### config.mk
export PLATFORM = asap7
export DESIGN_NAME = ip_rx
export DESIGN_NICKNAME = d
export VERILOG_FILES = /design/src/rtl/ip_rx.sv
export SDC_FILE = /design/constraint.sdc
export NUM_CORES = 1
export LEC_CHECK = 0
export BUFFER_PORTS_ARGS = -buffer_cell BUFx2_ASAP7_75t_R
export CAP_MARGIN = 20
export CORE_ASPECT_RATIO = 0.9
export CORE_UTILIZATION = 62
export CORNER = TC
export DETAILED_ROUTE_END_ITERATION = 8
export PLACE_DENSITY = 0.88
export RECOVER_POWER = 100
export SKIP_LAST_GASP = 1
export SLEW_MARGIN = 20
export SYNTH_ARGS = -nofsm -noshare
export SYNTH_HDL_FRONTEND = slang
export SYNTH_SLANG_ARGS = --single-unit
### constraint.sdc
# times in ps, capacitances in fF
create_clock -name rx_mac_aclk -period 970 [get_ports rx_mac_aclk]
set_input_delay 242.5 -clock rx_mac_aclk [delete_from_list [all_inputs] [get_ports rx_mac_aclk]]
set_output_delay 242.5 -clock rx_mac_aclk [all_outputs]
set_load 1 [all_outputs]
### src/rtl/ip_rx.sv
// IPv4 receive parser: validates and strips the IPv4 header of MAC payload
// frames and forwards the IP payload, tagged with UDP/ICMP destination and
// MAC/IP error flags.
//
// state   | meaning
// --------+----------------------------------------------------------
// IDLE    | waiting for byte 0 (version/IHL) of the next frame
// HDR     | collecting header fields and summing the header checksum
// PAYLOAD | forwarding payload bytes through the output register
// PAD     | payload complete, last byte held, discarding Ethernet padding
// DROP    | rejected frame, discarding bytes until tlast
module ip_rx #(
  parameter logic [31:0] LOCAL_IP = 32'hC0A8_0164
) (
  input  logic        rx_mac_aclk,
  input  logic        rx_mac_reset,
  input  logic [7:0]  rx_axis_mac_tdata,
  input  logic        rx_axis_mac_tvalid,
  input  logic        rx_axis_mac_tlast,
  input  logic        rx_axis_mac_tuser,
  output logic [7:0]  rx_ip_proto,
  output logic [31:0] rx_ip_src_addr,
  output logic [7:0]  rx_axis_ip_tdata,
  output logic        rx_axis_ip_tvalid,
  output logic        rx_axis_ip_tlast,
  output logic [1:0]  rx_axis_ip_tuser,
  output logic        rx_axis_ip_tdest
);

  localparam logic [2:0] S_IDLE    = 3'd0;
  localparam logic [2:0] S_HDR     = 3'd1;
  localparam logic [2:0] S_PAYLOAD = 3'd2;
  localparam logic [2:0] S_PAD     = 3'd3;
  localparam logic [2:0] S_DROP    = 3'd4;

  logic [2:0]  state;
  logic [3:0]  ihl;
  logic [5:0]  hdr_cnt;
  logic [7:0]  hi_byte;
  logic [15:0] csum;
  logic [15:0] total_len;
  logic [13:0] frag;
  logic [7:0]  proto_r;
  logic [31:0] src_r;
  logic [31:0] dst_r;
  logic [15:0] rem_cnt;

  logic [16:0] csum_add;
  logic [15:0] csum_fold;
  logic [5:0]  hdr_len;
  logic [5:0]  hdr_last;
  logic [31:0] dst_now;
  logic [15:0] payload_len;
  logic        accept;

  // Header checksum fold and accept decision for the byte currently on the bus
  always_comb begin
    csum_add    = {1'b0, csum} + {1'b0, hi_byte, rx_axis_mac_tdata};
    // A 17-bit sum never exceeds 0x1FFFE, so one end-around fold is enough.
    csum_fold   = csum_add[15:0] + {15'd0, csum_add[16]};
    hdr_len     = {ihl, 2'b00};
    hdr_last    = hdr_len - 6'd1;
    // With IHL=5 the last dst byte and the decision arrive together.
    dst_now     = (hdr_cnt == 6'd19) ? {dst_r[23:0], rx_axis_mac_tdata} : dst_r;
    payload_len = total_len - {10'd0, hdr_len};
    accept      = (csum_fold == 16'hFFFF) &&
                  ((dst_now == LOCAL_IP) || (dst_now == 32'hFFFF_FFFF)) &&
                  ((proto_r == 8'd1) || (proto_r == 8'd17)) &&
                  (frag == 14'd0) &&
                  (total_len > {10'd0, hdr_len});
  end

  // Parser state, header field capture and per-packet metadata
  always_ff @(posedge rx_mac_aclk or posedge rx_mac_reset) begin
    if (rx_mac_reset) begin
      state            <= S_IDLE;
      ihl              <= 4'd0;
      hdr_cnt          <= 6'd0;
      hi_byte          <= 8'd0;
      csum             <= 16'd0;
      total_len        <= 16'd0;
      frag             <= 14'd0;
      proto_r          <= 8'd0;
      src_r            <= 32'd0;
      dst_r            <= 32'd0;
      rem_cnt          <= 16'd0;
      rx_ip_proto      <= 8'd0;
      rx_ip_src_addr   <= 32'd0;
      rx_axis_ip_tdest <= 1'b0;
    end else if (rx_axis_mac_tvalid) begin
      case (state)
        S_IDLE: begin
          hdr_cnt <= 6'd1;
          csum    <= 16'd0;
          hi_byte <= rx_axis_mac_tdata;
          ihl     <= rx_axis_mac_tdata[3:0];
          if (!rx_axis_mac_tlast) begin
            // Bad version or short IHL cannot be a valid header; skip the frame.
            if (rx_axis_mac_tdata[7:4] == 4'd4 && rx_axis_mac_tdata[3:0] >= 4'd5)
              state <= S_HDR;
            else
              state <= S_DROP;
          end
        end
        S_HDR: begin
          hdr_cnt <= hdr_cnt + 6'd1;
          if (hdr_cnt[0])
            csum <= csum_fold;
          else
            hi_byte <= rx_axis_mac_tdata;
          case (hdr_cnt)
            6'd2:  total_len[15:8] <= rx_axis_mac_tdata;
            6'd3:  total_len[7:0]  <= rx_axis_mac_tdata;
            6'd6:  frag[13:8]      <= rx_axis_mac_tdata[5:0];
            6'd7:  frag[7:0]       <= rx_axis_mac_tdata;
            6'd9:  proto_r         <= rx_axis_mac_tdata;
            6'd12, 6'd13, 6'd14, 6'd15: src_r <= {src_r[23:0], rx_axis_mac_tdata};
            6'd16, 6'd17, 6'd18, 6'd19: dst_r <= {dst_r[23:0], rx_axis_mac_tdata};
            default: ;
          endcase
          if (rx_axis_mac_tlast) begin
            state <= S_IDLE;
          end else if (hdr_cnt == hdr_last) begin
            if (accept) begin
              rx_ip_proto      <= proto_r;
              rx_ip_src_addr   <= src_r;
              rx_axis_ip_tdest <= (proto_r == 8'd1);
              rem_cnt          <= payload_len;
              state            <= S_PAYLOAD;
            end else begin
              state <= S_DROP;
            end
          end
        end
        S_PAYLOAD: begin
          rem_cnt <= rem_cnt - 16'd1;
          if (rx_axis_mac_tlast)
            state <= S_IDLE;
          else if (rem_cnt == 16'd1)
            state <= S_PAD;
        end
        S_PAD, S_DROP: begin
          if (rx_axis_mac_tlast)
            state <= S_IDLE;
        end
        default: state <= S_IDLE;
      endcase
    end
  end

  // One-byte output register; the final payload byte is held through padding
  always_ff @(posedge rx_mac_aclk or posedge rx_mac_reset) begin
    if (rx_mac_reset) begin
      rx_axis_ip_tdata  <= 8'd0;
      rx_axis_ip_tvalid <= 1'b0;
      rx_axis_ip_tlast  <= 1'b0;
      rx_axis_ip_tuser  <= 2'b00;
    end else begin
      rx_axis_ip_tvalid <= 1'b0;
      rx_axis_ip_tlast  <= 1'b0;
      rx_axis_ip_tuser  <= 2'b00;
      if (rx_axis_mac_tvalid) begin
        if (state == S_PAYLOAD) begin
          rx_axis_ip_tdata <= rx_axis_mac_tdata;
          if (rx_axis_mac_tlast) begin
            rx_axis_ip_tvalid <= 1'b1;
            rx_axis_ip_tlast  <= 1'b1;
            // Frame ended before the IP length was satisfied: truncated packet.
            rx_axis_ip_tuser  <= {rem_cnt != 16'd1, rx_axis_mac_tuser};
          end else if (rem_cnt != 16'd1) begin
            rx_axis_ip_tvalid <= 1'b1;
          end
        end else if (state == S_PAD && rx_axis_mac_tlast) begin
          rx_axis_ip_tvalid <= 1'b1;
          rx_axis_ip_tlast  <= 1'b1;
          rx_axis_ip_tuser  <= {1'b0, rx_axis_mac_tuser};
        end
      end
    end
  end

endmodule

== After elaboration in Yosys (flattened, before gate mapping) ==
Cells that the tools add are included.
Widths: inputs -> output; s select.

* $add $sub $neg: 6
* $mul: 0
* Divide/modulo/power cells: 0
* Magnitude comparators: 2
* Eq/ne operators: 35
* Shifts and indexed selects: 0
* Mux-type cells: 31
* Bitwise logic cells: 1
* Reductions and logical operators: 30

{| class="wikitable"
|+ Operator list
! kind !! number
|-
| $eq 32x32->1 const B || 2
|-
| $mux 16 || 4
|-
| $pmux 16 s2 || 2
|-
| $mux 32 || 1
|-
| $eq 6x4->1 const B || 5
|-
| $reduce_and 3->1 || 9
|-
| $eq 6x5->1 const B || 4
|-
| $mux 3 || 8
|-
| $add 16x16->17 || 1
|-
| $add 16x1->16 || 1
|-
| $eq 16x1->1 const B || 1
|-
| $eq 16x16->1 const B || 1
|-
| $gt 16x6->1 || 1
|-
| $ne 16x1->1 const B || 1
|-
| $pmux 8 s2 || 1
|-
| $sub 16x1->16 const B || 1
|-
| $sub 16x6->16 || 1
|-
| $reduce_and 5->1 || 3
|-
| $logic_not 14->1 || 1
|-
| $ne 2x2->1 const B || 7
|-
| $eq 6x2->1 const B || 2
|-
| $eq 6x3->1 const B || 2
|-
| $pmux 3 s4 || 1
|-
| $pmux 6 s2 || 1
|-
| 22 further kinds || 44
|}

* Flip-flop bits (word level): 208
* Latch bits: 0
* Memory bits (writable): 0
* ROM bits: 0
* Bits of input ports: 13
* Output and inout port bits: 53
* Memories kept: 0

== Logic depth before layout (Yosys ltp) ==
Gate-level depths: netlist (run 1).

* Depth after elaboration: 12
* Depth in mapped cells: 16

== Worst setup path before layout (run 1) ==
OpenSTA, ideal clock, no wires.

* Kind: input-to-reg
* Start point: input rx_axis_mac_tdata[0]
* End point: register rem_cnt[1]
* Setup time: 28.1 ps
* Data arrival time: 754.5 ps
* Slack: 187.4 ps
* Cell stages on the path: 15
* Buffers on the path: 2
* Cells stage by stage: INVx1 NOR2x1 FAx1 XNOR2x2 XNOR2x2 AND2x2 AND5x1 AND5x1 AND5x1 XNOR2x2 OR5x1 BUFx6f AO21x2 BUFx6f OAI22x1

* Longest elaborated chain between the ends: 9
* Elaborated cells between the ends (all ways): 13

{| class="wikitable"
|+ Ends and longest elaborated chain
! item !! RTL line !! source
|-
| start, declared || 17 || <nowiki>input logic [7:0] rx_axis_mac_tdata,</nowiki>
|-
| $add 16x16->17 / $mux 32 (equally long branches) || 58, 64 ||
|-
| $add 16x1->16 / $eq 32x32->1 (equally long branches) || 60, 67 ||
|-
| $eq 16x16->1 / $logic_or 1x1->1 (equally long branches) || 66, 67 ||
|-
| $logic_and 1x1->1 * || 66 || <nowiki>accept = (csum_fold == 16'hFFFF) &&</nowiki>
|-
| $logic_and 1x1->1 * || 67 || <nowiki>((dst_now == LOCAL_IP) || (dst_now == 32'hFFFF_FFFF)) &&</nowiki>
|-
| $logic_and 1x1->1 * || 68 || <nowiki>((proto_r == 8'd1) || (proto_r == 8'd17)) &&</nowiki>
|-
| $logic_and 1x1->1 * || 69 || <nowiki>(frag == 14'd0) &&</nowiki>
|-
| $ne 2x2->1 (no source line) * || n/a ||
|-
| $reduce_and 5->1 (no source line) * || n/a ||
|-
| end signal, assigned || 128 || <nowiki>rem_cnt <= payload_len;</nowiki>
|-
| end signal, assigned || 136 || <nowiki>rem_cnt <= rem_cnt - 16'd1;</nowiki>
|-
| end, declared || 46 || <nowiki>logic [15:0] rem_cnt;</nowiki>
|}

Mark *: on every way between the ends. The rest lies on a longest branch, timed or not.
A chain may end at the register's enable or synchronous reset.

==> impl_results.md, run 1 <==
- Max-slew violation count: 83
- Cell types occupying the most area after synthesis: DFFASRHQNx1_ASAP7_75t_R, AOI21x1_ASAP7_75t_R, OA21x2_ASAP7_75t_R, AND2x2_ASAP7_75t_R, NAND2x1_ASAP7_75t_R
- Post-CTS resize count: 0
- Largest net degree at the start of global routing: 128
- Final routed wire length divided by cell count: 2.247 um
- Number of failing hold endpoints at the final stage: 0
- First-pass iteration count of the detailed router: 4
- Max-cap check violation count: 1
- Count of cells along the worst register-to-register path: 12
- Total power: 0.6498 mW
- Async set or reset register ratio after synthesis: 100.0%
- Kind of start point of the critical path: primary input
- Dpl hpwl: 2486 um
- Uppermost layer routed: M5
- Worst Path Class, Setup: primary input to async pin
- Post-DRT Antenna Nets: 0
- Sinks on the clock net: 208
- Layout overhead on the synthesized area: 11.05%
- Routed WL: 3570 um
- Worst hold stages: 1
- Full die area: 359.4 um2
- Detailed-routed wire length on M4: 488 um
- Reg-to-Reg End: rem_cnt[2]$_DFFE_PP0P_
- Final net count: 1470
- Max rail drop VDD: 0.001215 V
- Fraction of layout cells with a size suffix above 1: 30.66%
- Maximum fanout encountered on the critical timing path: 82
- Clock-pin slew on the worst setup and hold paths: 16 ps
- Leakage power summed over all cells: 161.2 nW
- Share of the synthesized area in the top cell type: 44.24%
- Gr ovfl total: 0
- Min cycle time layout: 835.2 ps
- Share of the yosys chip area belonging to registers: 44.24%
- Worst rel slew slack: -117.6%
- Count of unresolved DRC violations after routing: 0
- Number of synthesized register bits: 208
- Achievable Freq: 1197 MHz
- Starting DRT DRC Count: 396
- Setup-failing EPs final: 0
- Actual slew at the worst max-slew pin: 696.3 ps
- Post-Place Cells: 1543
- Worst slack at placement: 93.64 ps
- GRT Total Usage: 12.01%
- Data arrival time of the worst path: 955 ps
- Type of element capturing the critical path: async pin
- # hold bufs at CTS: 0
- Netlist area before placement: 178.2 um2
- Vertical die dimension: 18.09 um
- Period utilisation layout: 86.10%
- RSZ-0062 raised after global routing: false
- Cell at the root of the clock tree: BUFx4_ASAP7_75t_R
- Number of standard cells in the layout, taps in and fillers out: 1589
- Unique cell type count in the Yosys netlist: 41
- Worst setup slack for register-to-register paths: 242 ps
- Data required time at the worst endpoint: 1090 ps
- Origin of the worst min-delay path: rx_ip_proto[0]$_DFFE_PP0P_
- Endpoint with the worst hold slack: rx_ip_proto[0]$_DFFE_PP0P_
- Total negative slack: 0 ps
- Area of the core: 283.9 um2
- Number of H-tree levels: 1
- Buffer count from post-CTS setup fixing: 0
- Synthesized area per cell: 0.1472 um2
- FILL cells: 1346
- Initial core utilization: 62.79%
- Antenna diode count: 0
- Violations in the final reports: capacitance limit, slew limit
- Min-Delay Path Class: register to register
- CTS buffer count: 25
- Wire length of the first global-routing pass: 5710 um
- Die Wd: 19.87 um
- Mean number of vias per cell: 7.837
- Count of input and output buffers: 65
- Buffer depth of the longest clock path: 3
- Latest clock arrival within the worst-skew pair: 100 ps
- Gate Count Post-Synth: 1211
- Routed M2 length: 1192 um
- Worst Skew: 7.889 ps
- Number of primary I/O pins: 66
- Dominant synthesized flop cell: DFFASRHQNx1_ASAP7_75t_R
- Number of warnings issued by yosys: 1
- Areal power density over the cells: 3283 nW/um2
- Reg2reg start: csum[0]$_DFFE_PP0P_
- M3 routed WL: 1824 um
- TritonCTS clock tree: built
- Leading area contributor after synthesis: DFFASRHQNx1_ASAP7_75t_R
- Worst Setup Slack, final: 134.8 ps
- Standard-cell row count: 59
- Via count of the first global-routing pass: 11.14k
- Detailed-route via count: 12.45k
- Final RePlAce weighted congestion: 0.5996
- Run status: finished, violations left
==> Yosys cell counts, types with 2 or more instances <==
master / number
DFFASRHQNx1_ASAP7_75t_R: 208
INVx1_ASAP7_75t_R: 128
AND2x2_ASAP7_75t_R: 118
OA21x2_ASAP7_75t_R: 107
NAND2x1_ASAP7_75t_R: 100
AOI21x1_ASAP7_75t_R: 96
BUFx2_ASAP7_75t_R: 55
AND3x1_ASAP7_75t_R: 43
AO21x1_ASAP7_75t_R: 36
XNOR2x2_ASAP7_75t_R: 34
AND4x1_ASAP7_75t_R: 29
OR3x1_ASAP7_75t_R: 29
XOR2x2_ASAP7_75t_R: 21
OR5x1_ASAP7_75t_R: 20
OR4x1_ASAP7_75t_R: 17
AND5x1_ASAP7_75t_R: 15
AO32x1_ASAP7_75t_R: 14
OAI22x1_ASAP7_75t_R: 13
OA22x2_ASAP7_75t_R: 12
AOI221x1_ASAP7_75t_R: 11
NOR2x1_ASAP7_75t_R: 11
OA211x2_ASAP7_75t_R: 11
OR2x2_ASAP7_75t_R: 10
MAJx2_ASAP7_75t_R: 8
OAI21x1_ASAP7_75t_R: 8
BUFx3_ASAP7_75t_R: 7
AO211x2_ASAP7_75t_R: 6
AO22x1_ASAP7_75t_R: 6
AOI211x1_ASAP7_75t_R: 6
AO221x1_ASAP7_75t_R: 5
NOR3x1_ASAP7_75t_R: 5
AOI22x1_ASAP7_75t_R: 4
BUFx6f_ASAP7_75t_R: 4
NAND3x1_ASAP7_75t_R: 4
FAx1_ASAP7_75t_R: 3
AO31x2_ASAP7_75t_R: 2
==> critical path: stages <==
cell	delay, ps
BUFx2_ASAP7_75t_R	15
INVx1_ASAP7_75t_R	282
BUFx2_ASAP7_75t_R	109
BUFx2_ASAP7_75t_R	122
BUFx2_ASAP7_75t_R	142
==> layout make-up <==
cell class / count / area, um2 / share of cell area, %
Clock buffer: 42 / 6.663 / 3.366
Clock inverter: 2 / 0.2041 / 0.1031
Inverter: 128 / 5.599 / 2.829
Multi-Input combinational cell: 808 / 88.53 / 44.73
Sequential cell: 208 / 78.85 / 39.83
Tap cell: 118 / 3.441 / 1.738
Tie cell: 208 / 9.098 / 4.596
Timing Repair Buffer: 75 / 5.555 / 2.806
==> logic make-up after synthesis <==
| family | after synthesis | share of synthesized area (%) |
|---|---|---|
| buffers and inverters | 194 | 6.061 |
| AND/OR/NAND/NOR | 403 | 21.16 |
| adder cells (fa/ha/maj) | 11 | 0.9325 |
| other | 1 | 0.02454 |
| XOR/XNOR | 55 | 4.949 |
| flip-flops | 208 | 44.24 |
| AO/OA/AOI/OAI | 339 | 22.63 |
==> layer usage <==
metal  up-vias  global-route usage, %
M5           0                  1.517
M7           -                      0
M6           0                      0
M2        6874                  29.90
M4          83                  2.609
M3        1025                  24.95
M1        4471                      -
==> sequential cells by signal (all words and copies together) (netlist names) <==
signal / flops
csum: 16
dst_r: 32
frag: 14
hdr_cnt: 6
hi_byte: 8
ihl: 4
proto_r: 8
rem_cnt: 16
rx_axis_ip_tdata: 8
rx_axis_ip_tdest: 1
rx_axis_ip_tlast: 1
rx_axis_ip_tuser: 2
rx_axis_ip_tvalid: 1
rx_ip_proto: 8
rx_ip_src_addr: 32
src_r: 32
state: 3
total_len: 16
==> how the worst max path moves through the flow <==
stage | startpoint | endpoint | slack (ps) | cells after the start
2_1_floorplan | rx_mac_reset | csum[0]$_DFFE_PP0P_ | 157 | 1
3_3_place_gp | rx_axis_mac_tdata[0] | rem_cnt[15]$_DFFE_PP0P_ | 107 | 14
3_5_place_dp | rx_axis_mac_tdata[0] | rem_cnt[15]$_DFFE_PP0P_ | 94 | 14
4_1_cts | rx_axis_mac_tdata[0] | rem_cnt[2]$_DFFE_PP0P_ | 193 | 14
5_1_grt | rx_mac_reset | dst_r[10]$_DFFE_PP0P_ | 89 | 5
6_report | rx_mac_reset | dst_r[17]$_DFFE_PP0P_ | 135 | 5
==> through the flow <==
step	hold slack, ps	util [%]	instance area (um2)
after floorplan	53.90	-	187.3
after global placement	56.59	67.33	191.1
after detailed placement	58.03	67.33	191.1
after CTS	56.88	69.75	198.0
after global routing	59.41	69.73	197.9
final	57.08	69.73	197.9
==> report_power, final <==
group          leakage, nW  switching [mW]  total [mW]  internal, mW
combinational          113           0.101       0.188        0.0864
sequential            39.4          0.0213       0.241         0.219
clock                 9.24          0.0906       0.222         0.131
==> cell usage in the layout (no fill, tap or decap), types with 10 or more instances in the layout <==
cell | Yosys | layout
AND2x2_ASAP7_75t_R | 118 | 118
AND3x1_ASAP7_75t_R | 43 | 43
AND4x1_ASAP7_75t_R | 29 | 29
AND5x1_ASAP7_75t_R | 15 | 15
AO21x1_ASAP7_75t_R | 36 | 37
AO32x1_ASAP7_75t_R | 14 | 14
AOI21x1_ASAP7_75t_R | 96 | 96
AOI221x1_ASAP7_75t_R | 11 | 11
BUFx2_ASAP7_75t_R | 55 | 79
BUFx8_ASAP7_75t_R | 0 | 28
DFFASRHQNx1_ASAP7_75t_R | 208 | 208
INVx1_ASAP7_75t_R | 128 | 128
NAND2x1_ASAP7_75t_R | 100 | 100
NOR2x1_ASAP7_75t_R | 11 | 11
OA211x2_ASAP7_75t_R | 11 | 11
OA21x2_ASAP7_75t_R | 107 | 107
OA22x2_ASAP7_75t_R | 12 | 12
OAI22x1_ASAP7_75t_R | 13 | 13
OR2x2_ASAP7_75t_R | 10 | 10
OR3x1_ASAP7_75t_R | 29 | 29
OR4x1_ASAP7_75t_R | 17 | 17
OR5x1_ASAP7_75t_R | 20 | 20
TIEHIx1_ASAP7_75t_R | 1 | 208
XNOR2x2_ASAP7_75t_R | 34 | 34
XOR2x2_ASAP7_75t_R | 21 | 21
No activity file was read; power rests on OpenSTA's default activity.
==> inputs of run 2 (changes only) <==
clock period = 910 ps   (was 970 ps; I/O delays follow)
==> impl_results.md, run 2 (synthesized netlist as in run 1, its figures left out) <==
- Fraction of layout cells with a size suffix above 1: 30.96%
- Cell at the root of the clock tree: BUFx4_ASAP7_75t_R
- Antenna diode count: 0
- First-pass iteration count of the detailed router: 4
- Min cycle time layout: 779.2 ps
- Data required time at the worst endpoint: 995 ps
- Min-Delay Path Class: register to register
- Data arrival time of the worst path: 864 ps
- Post-DRT Antenna Nets: 0
- RSZ-0062 raised after global routing: false
- Via count of the first global-routing pass: 10.97k
- Worst slack at placement: 58.46 ps
- Max rail drop VDD: 0.001297 V
- Detailed-route via count: 12.43k
- CTS buffer count: 25
- Worst hold stages: 1
- Buffer depth of the longest clock path: 3
- Kind of start point of the critical path: primary input
- Setup-failing EPs final: 0
- Count of unresolved DRC violations after routing: 0
- Die Wd: 19.87 um
- Final net count: 1475
- Violations in the final reports: slew limit
- Max-cap check violation count: 0
- Sinks on the clock net: 208
- Cell type group with the largest total delay on the critical path: simple AND/OR/NAND/NOR gates
- Mean number of vias per cell: 7.799
- Type of element capturing the critical path: register
- Period utilisation layout: 85.63%
- Number of failing hold endpoints at the final stage: 0
- Standard-cell row count: 59
- Worst Skew: 9.082 ps
- Layout overhead on the synthesized area: 10.96%
- Worst-path cell chain: BUFx2 > INVx1 > NOR2x1 > FAx1 > XNOR2x2 > XNOR2x2 > AND2x2 > AND5x1 > AND5x1 > AND5x1 > XNOR2x2 > OR5x1 > BUFx2 > OR4x1 > OA211x2
- Maximum fanout encountered on the critical timing path: 10
- Sum of buffers and inverters on the critical path: 3
- Largest net degree at the start of global routing: 209
- CP max-delay cell: OR5x1_ASAP7_75t_R
- Reg2reg start: csum[0]$_DFFE_PP0P_
- Final routed wire length divided by cell count: 2.212 um
- Clock-pin slew on the worst setup and hold paths: 15 ps
- TritonCTS clock tree: built
- Achievable Freq: 1283 MHz
- Endpoint with the worst hold slack: rx_ip_proto[0]$_DFFE_PP0P_
- Origin of the worst min-delay path: rx_ip_proto[0]$_DFFE_PP0P_
- Worst rel slew slack: -43.02%
- Worst Setup Slack, final: 130.8 ps
- Starting DRT DRC Count: 407
- Vertical die dimension: 18.09 um
- GRT Total Usage: 11.79%
- Area of the core: 283.9 um2
- Buffer count from post-CTS setup fixing: 0
- Areal power density over the cells: 3418 nW/um2
- Max-slew violation count: 99
- Post-CTS resize count: 0
- Dpl hpwl: 2478 um
- # hold bufs at CTS: 0
- Number of H-tree levels: 1
- Worst setup slack for register-to-register paths: 214 ps
- Latest clock arrival within the worst-skew pair: 99 ps
- Run status: finished, violations left
- Count of input and output buffers: 65
- Number of primary I/O pins: 66
- Reg-to-Reg End: rem_cnt[0]$_DFFE_PP0P_
- Total negative slack: 0 ps
- Wire length of the first global-routing pass: 5571 um
- Leakage power summed over all cells: 160.8 nW
- Initial core utilization: 62.79%
- Top library cells by usage in the layout, fill and taps aside: DFFASRHQNx1_ASAP7_75t_R, TIEHIx1_ASAP7_75t_R, INVx1_ASAP7_75t_R
- Full die area: 359.4 um2
- Routed WL: 3526 um
- Maximum cell stage delay along the critical path: 88 ps
- Final RePlAce weighted congestion: 0.6319
- Actual slew at the worst max-slew pin: 457.7 ps
- Top flop regs: dst_r: 32 flops, rx_ip_src_addr: 32 flops, src_r: 32 flops
- Worst Path Class, Setup: primary input to register
- Count of cells along the worst register-to-register path: 13
- Gr ovfl total: 0
[run 2: cell count changes in the layout (fill, tap and decap cells not counted)]
cell,before,now
INVx3_ASAP7_75t_R,0,2
INVx1_ASAP7_75t_R,128,127
BUFx10_ASAP7_75t_R,5,3
BUFx3_ASAP7_75t_R,1,5
INVx6_ASAP7_75t_R,1,0
BUFx2_ASAP7_75t_R,79,85
BUFx8_ASAP7_75t_R,28,25
[run 2: power breakdown]
group	internal, mW	switching (mW)
combinational	0.0928	0.108
clock	0.124	0.0953
sequential	0.234	0.0222
[run 2: per-stage QoR]
step	util [%]	total power [mW]	cell area [um2]	hold slack, ps	std cells
final	69.67	0.6761	197.8	56.81	1594
after global routing	69.67	0.6945	197.8	58.27	1594
after CTS	69.72	0.6732	197.9	56.47	1592
after detailed placement	67.52	0.4581	191.7	56.29	1548
after global placement	67.52	0.4554	191.7	56.61	1548
after floorplan	-	0.4405	187.3	53.90	1418
[run 2: cell type report]
cell class,instances,area [um2]
inverters,128,5.642
repair buffers,80,5.978
clock buffers,42,6.094
fillers,1310,86.09
tie cells,208,9.098
multi-input cells,808,88.53
flip-flops and latches,208,78.85
clock inverters,2,0.1458
well taps,118,3.441
[run 2: how the worst max path moves through the flow]
stage	start	cells past startpoint	end	slack [ps]
2_1_floorplan	rx_mac_reset	1	csum[0]$_DFFE_PP0P_	112
3_3_place_gp	rx_axis_mac_tdata[0]	15	rem_cnt[0]$_DFFE_PP0P_	64
3_5_place_dp	rx_axis_mac_tdata[0]	15	rem_cnt[0]$_DFFE_PP0P_	58
4_1_cts	rx_axis_mac_tdata[0]	15	rem_cnt[0]$_DFFE_PP0P_	153
5_1_grt	rx_axis_mac_tdata[0]	16	rem_cnt[0]$_DFFE_PP0P_	120
6_report	rx_axis_mac_tdata[0]	15	rem_cnt[0]$_DFFE_PP0P_	131
[run 2: metal layers]
metal	track usage, %	wire length (um)
M6	0	2
M5	1.667	67
M4	2.389	468
M2	28.93	1157
M7	0	0
M3	24.83	1829
==> inputs of run 3 (changes only) <==
ABC_AREA = 1   (was not set)
CORE_UTILIZATION = 63   (was 62)
PLACE_DENSITY = 0.89   (was 0.88)
==> impl_results.md, run 3 <==
- CTS buffer count: 26
- Share of the synthesized area in the top cell type: 36.22%
- Most common cell in the netlist: INVx1_ASAP7_75t_R
- First-pass iteration count of the detailed router: 4
- Setup-failing EPs final: 0
- Post-synthesis share of cell area spent on full adders, half adders and majority gates: 0.5826%
- Fraction of layout cells with a size suffix above 1: 17.56%
- Actual slew at the worst max-slew pin: 705.3 ps
- Final routed wire length divided by cell count: 2.024 um
- Data arrival time of the worst path: 882 ps
- Starting DRT DRC Count: 480
- Maximum fanout encountered on the critical timing path: 34
- TritonCTS clock tree: built
- Number of H-tree levels: 1
- Fraction of the mapped netlist area in simple logic gates: 30.42%
- RSZ-0062 raised after global routing: false
- Standard-cell row count: 65
- Total negative slack: 0 ps
- Sinks on the clock net: 208
- Clock-pin slew on the worst setup and hold paths: 15 ps
- Area of the core: 343.1 um2
- Leakage power summed over all cells: 176.5 nW
- Latest clock arrival within the worst-skew pair: 102 ps
- Max-slew violation count: 211
- Top flop regs: dst_r: 32 flops, rx_ip_src_addr: 32 flops, src_r: 32 flops
- Cell types occupying the most area after synthesis: DFFASRHQNx1_ASAP7_75t_R, OAI21x1_ASAP7_75t_R, NOR2x1_ASAP7_75t_R, NAND2x1_ASAP7_75t_R, AO21x1_ASAP7_75t_R
- Number of synthesized register bits: 208
- Antenna diode count: 0
- Gate Count Post-Synth: 1639
- Leading area contributor after synthesis: DFFASRHQNx1_ASAP7_75t_R
- Max-cap check violation count: 2
- Count of cells along the worst register-to-register path: 20
- Vertical die dimension: 19.64 um
- Min cycle time layout: 804.5 ps
- Worst rel slew slack: -120.4%
- # hold bufs at CTS: 0
- Buffer count from post-CTS setup fixing: 0
- Layout overhead on the synthesized area: 8.679%
- Final net count: 1893
- Data required time at the worst endpoint: 987 ps
- Final RePlAce weighted congestion: 0.5920
- Number of primary I/O pins: 66
- Synthesized area per cell: 0.1328 um2
- Most used standard cells in the synthesized netlist: INVx1_ASAP7_75t_R, NOR2x1_ASAP7_75t_R, DFFASRHQNx1_ASAP7_75t_R
- GRT Total Usage: 11.83%
- Netlist area before placement: 217.7 um2
- Type of element capturing the critical path: register
- Wire length of the first global-routing pass: 6653 um
- Max rail drop VDD: 0.001657 V
- Gr ovfl total: 0
- Worst Skew: 7.698 ps
- Routed WL: 4100 um
- Dominant synthesized flop cell: DFFASRHQNx1_ASAP7_75t_R
- Worst Path Class, Setup: primary input to register
- Full die area: 424.0 um2
- Largest net degree at the start of global routing: 153
- Fraction of synthesized cell area in xor and xnor cells: 4.199%
- Top library cells by usage in the layout, fill and taps aside: INVx1_ASAP7_75t_R, NOR2x1_ASAP7_75t_R, DFFASRHQNx1_ASAP7_75t_R, TIEHIx1_ASAP7_75t_R, NAND2x1_ASAP7_75t_R
- Initial core utilization: 63.46%
- Run status: finished, violations left
- Post-CTS resize count: 0
- Buffer depth of the longest clock path: 3
- Violations in the final reports: capacitance limit, slew limit
- Areal power density over the cells: 5200 nW/um2
- Via count of the first global-routing pass: 13.40k
- Post-synthesis compound-gate area fraction: 20.10%
- Period utilisation layout: 88.41%
- Count of input and output buffers: 65
- Share of the yosys chip area belonging to registers: 36.22%
- Async set or reset register ratio after synthesis: 100.0%
- Count of unresolved DRC violations after routing: 0
- Unique cell type count in the Yosys netlist: 42
- Min-Delay Path Class: register to register
- Post-DRT Antenna Nets: 0
- Number of failing hold endpoints at the final stage: 0
- Detailed-route via count: 14.69k
- Total power: 1.230 mW
- Worst hold stages: 1
- Most common cell after layout, fill and taps aside: INVx1_ASAP7_75t_R
- Mean number of vias per cell: 7.250
- Cell at the root of the clock tree: BUFx4_ASAP7_75t_R
- Main combinational cell family by area after synthesis: simple AND/OR/NAND/NOR gates
- Number of warnings issued by yosys: 1
- Die Wd: 21.60 um
- Kind of start point of the critical path: primary input
- Dpl hpwl: 2992 um
- Achievable Freq: 1243 MHz
[run 3: changes by cell type in the layout (fill, tap and decap cells not counted), sizes merged, moves of 16 or more]
cell   delta
NAND3    +68
INV     +125
AO21     +95
AND3     -18
NOR2    +211
OA21     -64
XOR2     +20
OAI21   +164
AOI21    -55
OR3      -22
OR5      -16
XNOR2    -18
NAND2   +120
AND2     -87
[run 3: kinds of logic (layout without fill, tap and decap cells)]
group | after synthesis | after routing
compound gates | 412 | 412
xor+xnor | 57 | 57
fa+ha+maj | 8 | 8
buf+inv | 331 | 381
flops | 208 | 208
other cells | 1 | 208
simple gates | 622 | 622
[run 3: final cells by class]
cell class | count | area [um2]
Fill cell | 1627 | 106.4
Tie cell | 208 | 9.098
Tap cell | 130 | 3.791
Sequential cell | 208 | 78.85
Inverter | 254 | 11.20
Timing Repair Buffer | 80 | 6.430
Clock buffer | 46 | 7.232
Multi-Input combinational cell | 1099 | 120.0
Clock inverter | 1 | 0.07290
[run 3: worst paths after layout]
check                                           start                             end  slack [ps]
max reg2reg                    hdr_cnt[4]$_DFFE_PP0P_   rx_ip_src_addr[6]$_DFFE_PP0P_         206
min reg2reg                rx_ip_proto[0]$_DFFE_PP0P_      rx_ip_proto[0]$_DFFE_PP0P_          56
min in group asynchronous                rx_mac_reset  rx_ip_src_addr[28]$_DFFE_PP0P_         241
max                              rx_axis_mac_tdata[0]   rx_ip_src_addr[6]$_DFFE_PP0P_         105
max in group asynchronous                rx_mac_reset             csum[7]$_DFFE_PP0P_         212
min                        rx_ip_proto[0]$_DFFE_PP0P_      rx_ip_proto[0]$_DFFE_PP0P_          56
[run 3: layer usage]
layer / global-route usage, % / wire length [um]
M2: 29.84 / 1429
M6: 0 / 0
M5: 1.788 / 95
M4: 2.033 / 492
M3: 24.16 / 2082
M7: 0 / 0
[run 3: critical path, stage by stage]
cell and delay (ps):
BUFx2_ASAP7_75t_R 34, INVx1_ASAP7_75t_R 40, NOR2x2_ASAP7_75t_R 21, FAx1_ASAP7_75t_R 42, INVx1_ASAP7_75t_R 28, XOR2x2_ASAP7_75t_R 44, NOR2x1_ASAP7_75t_R 13, AND2x2_ASAP7_75t_R 32
NAND2x1_ASAP7_75t_R 19, NOR3x1_ASAP7_75t_R 48, NAND2x1_ASAP7_75t_R 36, NAND2x1_ASAP7_75t_R 24, NAND3x1_ASAP7_75t_R 21, NOR2x1_ASAP7_75t_R 23, INVx1_ASAP7_75t_R 18, NOR3x1_ASAP7_75t_R 23
NAND3x2_ASAP7_75t_R 16, BUFx2_ASAP7_75t_R 87, OAI21x1_ASAP7_75t_R 34, NAND2x2_ASAP7_75t_R 19
[run 3: per-stage QoR]
step / hold WS, ps / cells / util [%] / setup WS (ps) / instance area (um2)
floorplan: 53.90 / 1846 / - / 111.8 / 226.8
global placement: 55.26 / 1977 / 66.89 / 88.84 / 229.5
detailed placement: 55.91 / 1977 / 66.89 / 76.83 / 229.5
CTS: 55.97 / 2024 / 69.02 / 185.4 / 236.8
global route: 58.66 / 2026 / 68.97 / 86.99 / 236.6
finish: 55.56 / 2026 / 68.97 / 105.5 / 236.6
[run 3: power by group]
group / total [mW] / internal, mW / switching, mW
registers: 0.366 / 0.298 / 0.0681
logic: 0.616 / 0.244 / 0.372
clock network: 0.248 / 0.150 / 0.0980
total: 1.23 / 0.692 / 0.539
